[src/rtl/blink_pkg.sv]
// ============================================================================
// blink_pkg : shared types and constants for the multi-channel blinker
// Rev 1.0
// ============================================================================
`default_nettype none

package blink_pkg;

   typedef enum logic [1:0] {
      MODE_OFF    = 2'd0,
      MODE_FIXED  = 2'd1,
      MODE_RANDOM = 2'd2,
      MODE_TOGGLE = 2'd3
   } mode_e;

   // Galois form of x^16+x^14+x^13+x^11+1, right-shifting
   localparam logic [15:0] LFSR_MASK = 16'hB400;

   localparam int DEFAULT_INTERVAL = 10;

endpackage

`default_nettype wire

[src/rtl/blink_lfsr.sv]
// ============================================================================
// blink_lfsr : free-running Galois LFSR supplying jitter to all channels
// Rev 1.0
// ============================================================================
`default_nettype none

module blink_lfsr
   import blink_pkg::*;
#(
   parameter int unsigned           LFSR_W    = 16,
   parameter logic [LFSR_W-1:0]     LFSR_SEED = LFSR_W'(16'hACE1)
) (
   input  logic              clk,
   input  logic              rstbtn,
   output logic [LFSR_W-1:0] state
);

   localparam logic [LFSR_W-1:0] c_MASK = LFSR_W'(LFSR_MASK);
   // An all-zero seed would lock the register up
   localparam logic [LFSR_W-1:0] c_SEED = (LFSR_SEED == '0) ? LFSR_W'(1) : LFSR_SEED;

   logic [LFSR_W-1:0] state_q;

   always_ff @(posedge clk) begin
      if (!rstbtn) begin
         state_q <= c_SEED;
      end else begin
         state_q <= {1'b0, state_q[LFSR_W-1:1]} ^ (state_q[0] ? c_MASK : '0);
      end
   end

   assign state = state_q;

endmodule

`default_nettype wire

[src/rtl/multi_blinker.sv]
// ============================================================================
// multi_blinker : N-channel LED blinker, OFF/FIXED/RANDOM/TOGGLE per channel
// Rev 1.0
// ============================================================================
`default_nettype none

module multi_blinker
   import blink_pkg::*;
#(
   parameter int unsigned       NUM_CH           = 3,
   parameter int unsigned       CNT_W            = 8,
   parameter int unsigned       RAND_W           = 4,
   parameter int unsigned       LFSR_W           = 16,
   parameter logic [LFSR_W-1:0] LFSR_SEED        = LFSR_W'(16'hACE1),
   parameter int unsigned       DEFAULT_INTERVAL = blink_pkg::DEFAULT_INTERVAL
) (
   input  logic              clk,
   input  logic              rstbtn,
   input  logic              en,
   input  logic              cfg_we,
   input  logic [2:0]        cfg_ch,
   input  logic [1:0]        cfg_mode,
   input  logic [CNT_W-1:0]  cfg_interval,
   output logic [NUM_CH-1:0] leds,
   output logic [NUM_CH-1:0] blink_evt
);

   localparam logic [CNT_W:0] c_ONE = (CNT_W+1)'(1);

   if ((NUM_CH * RAND_W) > LFSR_W || NUM_CH < 1 || NUM_CH > 8) begin : g_bad_cfg
      $error("multi_blinker: need 1<=NUM_CH<=8 and NUM_CH*RAND_W <= LFSR_W");
   end

   function automatic logic [CNT_W:0] eff_interval(input logic [CNT_W-1:0] iv);
      return (iv == '0) ? c_ONE : {1'b0, iv};
   endfunction

   logic [LFSR_W-1:0] lfsr_state;
   logic              w_unused_lfsr;

   blink_lfsr #(
      .LFSR_W    (LFSR_W),
      .LFSR_SEED (LFSR_SEED)
   ) u_lfsr (
      .clk    (clk),
      .rstbtn (rstbtn),
      .state  (lfsr_state)
   );

   // Some LFSR bits carry no jitter for small channel counts
   assign w_unused_lfsr = ^lfsr_state;

   for (genvar i = 0; i < NUM_CH; i++) begin : g_ch
      mode_e              mode_q;
      logic [CNT_W-1:0]   ival_q;
      logic [CNT_W:0]     cnt_q;
      logic [CNT_W:0]     per_q;
      logic               led_q;
      logic               evt_q;

      logic               wr_hit;
      logic               evt_hit;
      logic [CNT_W:0]     rnd_ext;
      logic [CNT_W:0]     wr_per_d;
      logic [CNT_W:0]     ev_per_d;

      always_comb begin
         rnd_ext  = {{(CNT_W+1-RAND_W){1'b0}}, lfsr_state[i*RAND_W +: RAND_W]};
         wr_hit   = cfg_we && (cfg_ch == 3'(i));
         evt_hit  = (mode_q != MODE_OFF) && en && (cnt_q == per_q - c_ONE);
         wr_per_d = eff_interval(cfg_interval)
                  + ((mode_e'(cfg_mode) == MODE_RANDOM) ? rnd_ext : '0);
         ev_per_d = eff_interval(ival_q)
                  + ((mode_q == MODE_RANDOM) ? rnd_ext : '0);
      end

      // A config write on the event edge takes priority and swallows the event
      always_ff @(posedge clk) begin
         if (!rstbtn) begin
            mode_q <= MODE_OFF;
            ival_q <= CNT_W'(DEFAULT_INTERVAL);
            cnt_q  <= '0;
            per_q  <= eff_interval(CNT_W'(DEFAULT_INTERVAL));
            led_q  <= 1'b0;
            evt_q  <= 1'b0;
         end else if (wr_hit) begin
            mode_q <= mode_e'(cfg_mode);
            ival_q <= cfg_interval;
            cnt_q  <= '0;
            per_q  <= wr_per_d;
            led_q  <= 1'b0;
            evt_q  <= 1'b0;
         end else if (mode_q == MODE_OFF) begin
            cnt_q  <= '0;
            led_q  <= 1'b0;
            evt_q  <= 1'b0;
         end else if (!en) begin
            evt_q  <= 1'b0;
         end else if (evt_hit) begin
            cnt_q  <= '0;
            per_q  <= ev_per_d;
            evt_q  <= 1'b1;
            led_q  <= (mode_q == MODE_TOGGLE) ? ~led_q : 1'b1;
         end else begin
            cnt_q  <= cnt_q + c_ONE;
            evt_q  <= 1'b0;
            if (mode_q != MODE_TOGGLE) begin
               led_q <= 1'b0;
            end
         end
      end

      assign leds[i]      = led_q;
      assign blink_evt[i] = evt_q;
   end

endmodule

`default_nettype wire

[config.mk]
export PLATFORM = asap7
export DESIGN_NAME = multi_blinker
export DESIGN_NICKNAME = d
export VERILOG_FILES = /design/src/rtl/blink_pkg.sv /design/src/rtl/blink_lfsr.sv /design/src/rtl/multi_blinker.sv
export SDC_FILE = /design/constraint.sdc
export NUM_CORES = 1
export LEC_CHECK = 0
export BUFFER_PORTS_ARGS = -buffer_cell BUFx4_ASAP7_75t_R
export CAP_MARGIN = 20
export CORE_MARGIN = 2.5
export CORE_UTILIZATION = 52
export CORNER = BC
export CTS_BUF_LIST = BUFx4_ASAP7_75t_R
export DETAILED_ROUTE_END_ITERATION = 16
export PLACE_DENSITY_LB_ADDON = 0.3
export SYNTH_ARGS = -nofsm -noshare
export SYNTH_HDL_FRONTEND = slang
export SYNTH_SLANG_ARGS = --single-unit
[constraint.sdc]
# times in ps, capacitances in fF
create_clock -name clk -period 640 [get_ports clk]
set_clock_uncertainty 15 [all_clocks]
set_input_delay 192 -clock clk [delete_from_list [all_inputs] [get_ports clk]]
set_output_delay 192 -clock clk [all_outputs]
set_load 1 [all_outputs]
==> results of run 1 <==
cells in the mapped netlist, drive strengths merged (2+ instances only):
cell type / count
OR2: 34
OR3: 46
OA31: 3
FA: 6
OR4: 13
OA211: 53
NOR3: 4
AO22: 2
AND4: 23
AOI221: 2
OAI21: 13
MAJ: 7
DFFHQN: 106
OA33: 2
OAI22: 2
AO221: 5
AO31: 4
NAND2: 84
OR5: 4
INV: 67
OA21: 34
AND3: 46
AND2: 38
AO32: 7
BUF: 61
AO21: 35
NAND3: 3
AOI211: 11
XNOR2: 48
OA22: 2
AND5: 6
AOI21: 10
XOR2: 30
NOR2: 37
stage by stage:
step | power (W) | utilization (%) | hold WS, ps | worst slack [ps]
2_1_floorplan | 0.0003490 | - | 15.38 | 146.6
3_3_place_gp | 0.0003581 | 53.85 | 17.10 | 109.6
3_5_place_dp | 0.0003590 | 53.85 | 16.47 | 105.7
4_1_cts | 0.0004839 | 54.71 | 17.43 | 165.1
5_1_grt | 0.0004932 | 54.71 | 17.79 | 153.9
6_report | 0.0004816 | 54.71 | 16.93 | 159.5
state kept, by name, indices dropped and copies added (netlist names):
signal        flops
g_ch.cnt_q       27
g_ch.evt_q        3
g_ch.ival_q      24
g_ch.led_q        3
g_ch.mode_q       6
g_ch.per_q       27
u_lfsr.state     16
how the worst min path moves through the flow:
stage / startpoint / to / slack, ps
3_3_place_gp: u_lfsr.state[12] / u_lfsr.state[11] / 17
5_1_grt: u_lfsr.state[12] / u_lfsr.state[11] / 18
3_5_place_dp: u_lfsr.state[12] / u_lfsr.state[11] / 16
2_1_floorplan: u_lfsr.state[12] / u_lfsr.state[11] / 15
6_report: u_lfsr.state[12] / u_lfsr.state[11] / 17
4_1_cts: u_lfsr.state[12] / u_lfsr.state[11] / 17
worst max-delay path: stages:
cell     delay [ps]
BUFx4            19
INVx1            30
NAND2x1          19
BUFx3            26
OR2x2            24
NOR2x1           12
FAx1             30
INVx1            16
OA21x2           20
AO32x1           25
OA21x2           22
AND3x1           15
XNOR2x2          20
AND2x2           14
OA31x2           19
cells by family after synthesis:
| family | Yosys count | synth area share, % |
|---|---|---|
| fa+ha+maj | 13 | 1.991 |
| flops | 106 | 28.71 |
| compound gates | 189 | 21.17 |
| buf+inv | 128 | 7.219 |
| simple gates | 338 | 29.26 |
| xor+xnor | 78 | 11.65 |
power groups by stage:
stage / clock network (W) / logic [W] / registers [W]
global route: 0.000140 / 0.0000844 / 0.000269
CTS: 0.000135 / 0.0000811 / 0.000268
detailed placement: 0 / 0.0000809 / 0.000278
global placement: 0 / 0.0000802 / 0.000278
floorplan: 0 / 0.0000768 / 0.000272
finish: 0.000132 / 0.0000812 / 0.000268
per-layer routing:
layer	track usage (%)	up-vias	wire length [um]
M5	1.304	0	37
M7	0	-	0
M3	13.40	333	1034
M1	-	2877	-
M2	14.61	4021	805
M6	0	0	0
M4	1.861	33	177
cell type report:
| type | count | area share [%] |
|---|---|---|
| tap | 104 | 2.759 |
| inverter | 67 | 2.679 |
| sequential | 106 | 28.12 |
| clock buffer | 10 | 0.9285 |
| timing repair buffer | 23 | 2.122 |
| clock inverter | 6 | 0.6500 |
| multi-input combinational | 618 | 62.74 |
==> impl_metrics.py, run 1 <==
metrics = {
    "outcome": {
        "status": "finished, final reports clean",
    },
    "timing": {
        "hold_violations": 0,
        "slew_headroom_pct": 40.72,
        "fin_crit_sh_pct": 75.09,
        "worst_slew_pin_slew_ps": 189.7,
        "finalMaxSlewViolations": 0,
        "fmax_mhz": 2081,
        "finalSetupViolCount": 0,
        "tns_ps": 0,
        "rsz0062_at_grt": "no",
        "period_minus_slack_ps": 480.5,
    },
    "worst_setup_path": {
        "regToRegSetupSlack_ps": 275,
        "crit_end": "g_ch[0].per_q[7]",
        "end_kind": "flip-flop",
        "crit_path_max_fanout": 16,
        "cp-startpoint": "cfg_mode[0]",
        "cp.required_ps": 668,
        "cp-start-kind": "input pin",
        "reg2reg_depth": 13,
        "timing.rr.start": "g_ch[1].mode_q[0]",
        "cp.arrival_ps": 508,
        "path_class": "input pin to flip-flop",
        "r2r-end": "g_ch[1].per_q[7]",
    },
    "clocking": {
        "numCtsBuffers": 9,
        "htreeDepth": 3,
        "postCtsSetupRepairBufs": 0,
        "clk_latency_ps": 53,
        "root_buffer": "BUFx4",
        "path_clk_slew_ps": 24,
        "hold_buffers": 0,
        "cts_resized": 0,
        "cts_sinks": 106,
        "cts_buffer_depth": 2,
        "cts_tree": "done",
    },
    "place": {
        "port_buffers": 22,
        "dp.cells": 918,
        "dp_hpwl_um": 1554,
        "place_area_um2": 108.2,
        "gp_congestion": 0.5674,
    },
    "synth": {
        "synth_nets": 875,
        "synth_top_area_share_pct": 28.71,
        "ys_top_cells_by_area": "DFFHQNx1 (29%), XNOR2x2 (6.9%), NAND2x1 (6.8%), OA211x2 (5.7%), XOR2x2 (4.5%)",
        "syn_inst": 852,
        "ys_seq_area_share_pct": 28.71,
        "synth_area_per_cell_um2": 0.1263,
        "synth_area_um2": 107.6,
        "ys_seq_elements": 106,
        "yosysWarnings": 1,
        "ys_types": 48,
        "synthFlopType": "DFFHQNx1",
        "synthArstFlopShare_pct": 0,
        "synth_area_leader_cell": "DFFHQNx1",
    },
    "cells_and_area": {
        "mostFrequentLayoutCell": "DFFHQNx1",
        "drive_above_1_share_pct": 36.39,
        "area_growth_syn_to_layout_pct": 2.113,
        "final_cell_area_um2": 109.9,
        "final_cell_mix": "DFFHQNx1 (106), NAND2x1 (84), INVx1 (66)",
        "nFillCells": 1029,
        "diodes": 0,
        "register_area_um2": 30.91,
        "fin_nets": 848,
        "fin_cells": 934,
        "multi_input_area_um2": 68.96,
    },
    "global_routing": {
        "grt.total_usage_pct": 6.470,
        "grt_pass1_wl_um": 3292,
        "grt_max_degree": 70,
        "grt_remaining_overflow": 0,
        "grt_pass1_vias": 6703,
    },
    "drt": {
        "ant_nets": 0,
        "wirelength_um": 2056,
        "vias": 7264,
        "vias_per_cell": 7.777,
        "drc": 0,
        "first_pass_iters": 4,
        "drtIter0Drc": 198,
        "avgRoutedWirePerCell_um": 2.201,
    },
    "die": {
        "die-area_um2": 375.9,
        "boundaryPins": 23,
        "rows": 52,
        "die_h_um": 19.39,
        "initial_core_util_pct": 53.58,
        "core_region_area_um2": 200.9,
        "die_x_um": 19.39,
    },
    "power_and_ir_drop": {
        "internal_power_w": 0.0003412,
        "p_switching_w": 0.0001403,
        "p_sw_share_pct": 29.14,
        "ir_drop_v": 0.001587,
        "clkPwrFrac_pct": 27.5,
        "power_per_cell_area_nw_per_um2": 4381,
        "power_frac_seq_pct": 55.7,
        "power_frac_comb_pct": 16.9,
        "power_leakage_nw": 73.76,
    },
    "hold_path": {
        "min-delay-path-class": "flip-flop to flip-flop",
        "hold_path_depth": 1,
    },
    "run": {
        "max_cap_viol_count": 0,
    },
}
(Power assumes the default switching activity.)
==> run 2: changes to the inputs <==
==> constraint.sdc (replaced) <==
# times in ps, capacitances in fF
create_clock -name clk -period 491 [get_ports clk]
set_clock_uncertainty 15 [all_clocks]
set_input_delay 147.3 -clock clk [delete_from_list [all_inputs] [get_ports clk]]
set_output_delay 147.3 -clock clk [all_outputs]
set_load 1 [all_outputs]
==> run 2 against run 1 <==
Net effect: critical path depth shrank 1; non-clock buffer count grew 7; final cell count grew 0.75%; largest power group unchanged.
==> impl_metrics.py, run 2 (synthesized netlist as in run 1, its figures left out) <==
metrics = {
    "drt": {
        "drc": 0,
        "avgRoutedWirePerCell_um": 2.217,
        "vias": 7323,
        "ant_nets": 0,
        "first_pass_iters": 4,
        "drtIter0Drc": 264,
        "wirelength_um": 2086,
        "vias_per_cell": 7.782,
    },
    "worst_setup_path": {
        "regToRegSetupSlack_ps": 126,
        "cp_cell_sequence": "BUFx4 -> OR4x1 -> OA21x2 -> OR2x2 -> NOR2x1 -> FAx1 -> INVx1 -> OA21x2 -> AO32x1 -> OA21x2 -> AND3x1 -> XNOR2x2 -> AND2x2 -> OA31x2",
        "cp-startpoint": "cfg_interval[3]",
        "crit_path_max_fanout": 12,
        "end_kind": "flip-flop",
        "cp.required_ps": 519,
        "worst_path_largest_cell_delay_ps": 30,
        "timing.critical_path.slowest_stage_cell": "OR4x1",
        "cp-start-kind": "input pin",
        "crit_path_frequent_cell": "OA21x2",
        "path_class": "input pin to flip-flop",
        "timing.rr.start": "g_ch[1].ival_q[4]",
        "cp.arrival_ps": 431,
    },
    "global_routing": {
        "grt.total_usage_pct": 6.535,
        "busiest_layer": "M2",
        "m3_usage_pct": 13.61,
        "grt_max_degree": 42,
        "grt_remaining_overflow": 0,
        "grt_use_m4_pct": 2.186,
        "grt_pass1_vias": 6677,
        "m2_usage_pct": 14.65,
        "grt_pass1_wl_um": 3324,
    },
    "clocking": {
        "cts_tree": "done",
        "cts_sinks": 106,
        "numCtsBuffers": 9,
        "htreeDepth": 3,
        "path_clk_slew_ps": 27,
        "cts_buffer_depth": 2,
        "root_buffer": "BUFx4",
        "clk_latency_ps": 53,
        "postCtsSetupRepairBufs": 0,
        "cts_resized": 0,
        "hold_buffers": 0,
    },
    "timing": {
        "fmax_mhz": 2481,
        "period_minus_slack_ps": 403.0,
        "holdWs_ps": 16.57,
        "tns_ps": 0,
        "slew_headroom_pct": 53.19,
        "hold_violations": 0,
        "finalSetupViolCount": 0,
        "worst_slew_pin_slew_ps": 149.8,
        "finalMaxSlewViolations": 0,
        "rsz0062_at_grt": "no",
        "fin_crit_sh_pct": 82.08,
    },
    "cells_and_area": {
        "fin_nets": 855,
        "mostFrequentLayoutCell": "DFFHQNx1",
        "utilization_pct": 55.04,
        "reg_top3": "g_ch.cnt_q (27), g_ch.per_q (27), g_ch.ival_q (24)",
        "final_cell_mix": "DFFHQNx1 (106), NAND2x1 (84), INVx1 (66)",
        "area_growth_syn_to_layout_pct": 2.736,
        "diodes": 0,
        "fin_cells": 941,
        "drive_above_1_share_pct": 36.92,
    },
    "power_and_ir_drop": {
        "power_per_cell_area_nw_per_um2": 5747,
        "power_leakage_nw": 74.46,
        "ir_drop_v": 0.002398,
    },
    "die": {
        "rows": 52,
        "boundaryPins": 23,
        "core_region_area_um2": 200.9,
        "die-area_um2": 375.9,
        "die_x_um": 19.39,
        "die_h_um": 19.39,
        "initial_core_util_pct": 53.58,
    },
    "place": {
        "port_buffers": 22,
        "dp_hpwl_um": 1569,
        "dp.cells": 925,
        "gp_congestion": 0.5425,
    },
    "outcome": {
        "status": "finished, final reports clean",
    },
    "hold_path": {
        "hp-start": "u_lfsr.state[12]",
        "min-delay-path-class": "flip-flop to flip-flop",
    },
    "run": {
        "max_cap_viol_count": 0,
    },
}
==> run 2: cell count changes in the layout (fill, tap and decap cells not counted), sizes merged <==
| cell | before | now |
|---|---|---|
| BUF | 33 | 39 |
| INV | 72 | 73 |
==> run 2: worst max-delay path: cells and delay by family <==
| family | cells | cell delay [ps] |
|---|---|---|
| and+or+nand+nor | 5 | 96 |
| buffers and inverters | 2 | 39 |
| AOI/OAI and AO/OA | 5 | 100 |
| xor gates and xnor gates | 1 | 21 |
| adders and majority gates | 1 | 23 |
==> run 2: through the flow <==
stage | instance area, um^2 | worst slack, ps | power (W)
final | 110.6 | 87.96 | 0.0006356
after global routing | 110.6 | 82.92 | 0.0006500
after CTS | 110.6 | 93.19 | 0.0006361
after detailed placement | 108.8 | 33.53 | 0.0004690
after global placement | 108.8 | 37.59 | 0.0004678
after floorplan | 107.6 | 42.31 | 0.0004549
==> run 2: area by class of cell <==
cell class	count	area (um^2)
clock buffers	9	0.9185
clock inverters	7	0.8748
fillers	1004	90.32
inverters	67	2.945
multi-input cells	618	68.96
flip-flops and latches	106	30.91
well taps	104	3.033
repair buffers	30	2.945
==> run 2: routing by layer <==
layer	share of wire, %	wire (um)
M2	40	837
M7	0	0
M5	1.4	29
M3	50	1048
M4	8.2	171
M6	0	0
==> run 2: path summary, 6_finish.rpt <==
path                                    endpoint  cells after the start
worst min-delay path            u_lfsr.state[11]                      1
worst max-delay path            g_ch[0].per_q[7]                     14
worst min register to register  u_lfsr.state[11]                      1
worst max register to register  g_ch[1].per_q[7]                     13
==> run 2: where the power goes <==
part | switching, W | leakage (nW) | internal (W)
Clock | 0.000124 | 1.19 | 0.0000553
Sequential | 0.0000156 | 16.7 | 0.000334
Combinational | 0.0000525 | 56.5 | 0.0000547
Total | 0.000192 | 74.5 | 0.000444
==> run 3: changes to the inputs <==
==> constraint.sdc (replaced) <==
# times in ps, capacitances in fF
create_clock -name clk -period 360 [get_ports clk]
set_clock_uncertainty 15 [all_clocks]
set_input_delay 108 -clock clk [delete_from_list [all_inputs] [get_ports clk]]
set_output_delay 108 -clock clk [all_outputs]
set_load 1 [all_outputs]
==> run 3 against run 2 <==
Net effect: hold slack improved by 1.1 ps; non-clock buffer count rose by 47; final cell count rose by 5.0%; critical path type is now flip-flop to flip-flop.
==> impl_metrics.py, run 3 (synthesized netlist as in run 1, its figures left out) <==
metrics = {
    "drt": {
        "drc": 0,
        "wl_m3_um": 1128,
        "drtIter0Drc": 154,
        "drt-m2-wl_um": 786,
        "vias_per_cell": 7.554,
        "ant_nets": 0,
        "avgRoutedWirePerCell_um": 2.142,
        "wl_m4_um": 169,
        "first_pass_iters": 4,
        "wirelength_um": 2116,
        "vias": 7463,
    },
    "place": {
        "dp.cells": 972,
        "port_buffers": 22,
        "dp_hpwl_um": 1645,
        "gp_congestion": 0.5731,
        "place_area_um2": 113.0,
    },
    "cells_and_area": {
        "diodes": 0,
        "reg_top3": "g_ch.cnt_q (27), g_ch.per_q (27), g_ch.ival_q (24)",
        "drive_above_1_share_pct": 40.27,
        "final_cell_area_um2": 114.5,
        "area_growth_syn_to_layout_pct": 6.366,
        "nFillCells": 1019,
        "mostFrequentLayoutCell": "DFFHQNx1",
        "fin_cells": 988,
        "register_area_um2": 30.91,
        "final_cell_mix": "DFFHQNx1 (106), NAND2x1 (84), INVx1 (66)",
        "fin_nets": 902,
        "multi_input_area_um2": 69.02,
    },
    "die": {
        "die_x_um": 19.39,
        "die-area_um2": 375.9,
        "die_h_um": 19.39,
        "rows": 52,
        "core_region_area_um2": 200.9,
        "boundaryPins": 23,
        "initial_core_util_pct": 53.58,
    },
    "clocking": {
        "cts_sinks": 106,
        "htreeDepth": 3,
        "path_clk_slew_ps": 24,
        "cts_resized": 0,
        "clk_latency_ps": 52,
        "numCtsBuffers": 9,
        "cts_buffer_depth": 2,
        "root_buffer": "BUFx4",
        "hold_buffers": 0,
        "postCtsSetupRepairBufs": 0,
        "cts_tree": "done",
    },
    "worst_setup_path": {
        "crit_path_max_fanout": 4,
        "cp-start-kind": "flip-flop",
        "path_class": "flip-flop to flip-flop",
        "end_kind": "flip-flop",
        "crit_family": "compound AO/OA/AOI/OAI gates",
        "cp.required_ps": 389,
        "cp.arrival_ps": 376,
        "cp_cell_sequence": "AND4x1 -> AOI21x1 -> OR2x2 -> INVx1 -> FAx1 -> OA21x2 -> OA21x2 -> OA33x2 -> OR4x1 -> XOR2x2 -> AND2x2 -> AO21x1 -> OA211x2",
        "worst_path_largest_cell_delay_ps": 43,
        "crit_path_frequent_cell": "OA21x2",
        "path_buf_inv": 1,
        "timing.critical_path.slowest_stage_cell": "DFFHQNx1",
    },
    "timing": {
        "worst_slew_pin_slew_ps": 106.0,
        "slew_headroom_pct": 66.87,
        "tns_ps": 0,
        "rsz0062_at_grt": "no",
        "fin_crit_sh_pct": 96.36,
        "hold_violations": 0,
        "finalSetupViolCount": 0,
        "holdWs_ps": 17.64,
        "finalMaxSlewViolations": 0,
        "period_minus_slack_ps": 346.9,
        "fmax_mhz": 2883,
    },
    "hold_path": {
        "min-delay-path-class": "flip-flop to flip-flop",
    },
    "run": {
        "max_cap_viol_count": 0,
    },
    "global_routing": {
        "grt_pass1_vias": 7029,
        "grt_remaining_overflow": 0,
        "grt_max_degree": 27,
        "grt_pass1_wl_um": 3396,
        "grt.total_usage_pct": 6.654,
    },
    "outcome": {
        "status": "finished, final reports clean",
    },
    "power_and_ir_drop": {
        "power_per_cell_area_nw_per_um2": 7545,
        "ir_drop_v": 0.002488,
        "power_leakage_nw": 79.05,
    },
}
==> run 3: cell types whose count changed in the layout (fill, tap and decap cells not counted), sizes merged <==
cell / before / now
CKINVDC: 1 / 0
INV: 73 / 74
BUF: 39 / 86
==> run 3: layout make-up <==
class	instances	share of cell area, %
multi-input cells	618	60.28
flip-flops and latches	106	27.00
repair buffers	77	6.214
well taps	104	2.649
inverters	67	2.572
clock buffers	9	0.8022
clock inverters	7	0.4839
==> run 3: worst paths after layout <==
| kind | startpoint | to | slack, ps | cells after the start |
|---|---|---|---|---|
| worst min register to register | u_lfsr.state[12] | u_lfsr.state[11] | 18 | 1 |
| worst max-delay path | g_ch[1].ival_q[5] | g_ch[1].per_q[7] | 13 | 13 |
| worst max register to register | g_ch[1].ival_q[5] | g_ch[1].per_q[7] | 13 | 13 |
| worst min-delay path | u_lfsr.state[12] | u_lfsr.state[11] | 18 | 1 |
==> run 3: stage by stage <==
step	utilization (%)	power (W)	setup WS, ps
3_3_place_gp	56.26	0.0006487	-39.62
4_1_cts	56.99	0.0008673	14.14
5_1_grt	56.99	0.0008858	5.053
3_5_place_dp	56.26	0.0006506	-42.63
6_report	56.99	0.0008638	13.09
2_1_floorplan	-	0.0006216	-34.51
==> run 3: report_power, final <==
group / leakage, nW / switching (W) / internal [W] / total [W]
clock: 1.08 / 0.000159 / 0.0000716 / 0.000230
sequential: 16.7 / 0.0000180 / 0.000455 / 0.000473
combinational: 61.2 / 0.0000766 / 0.0000836 / 0.000160
total: 79.0 / 0.000253 / 0.000610 / 0.000864
==> run 3: routing by layer <==
metal,share of wire (%),vias up,global-route usage (%)
M3,53,341,14.75
M2,37,4098,13.95
M1,-,2985,-
M5,1.5,0,1.064
M6,0,0,0
M4,8.0,39,2.115
M7,0,-,0
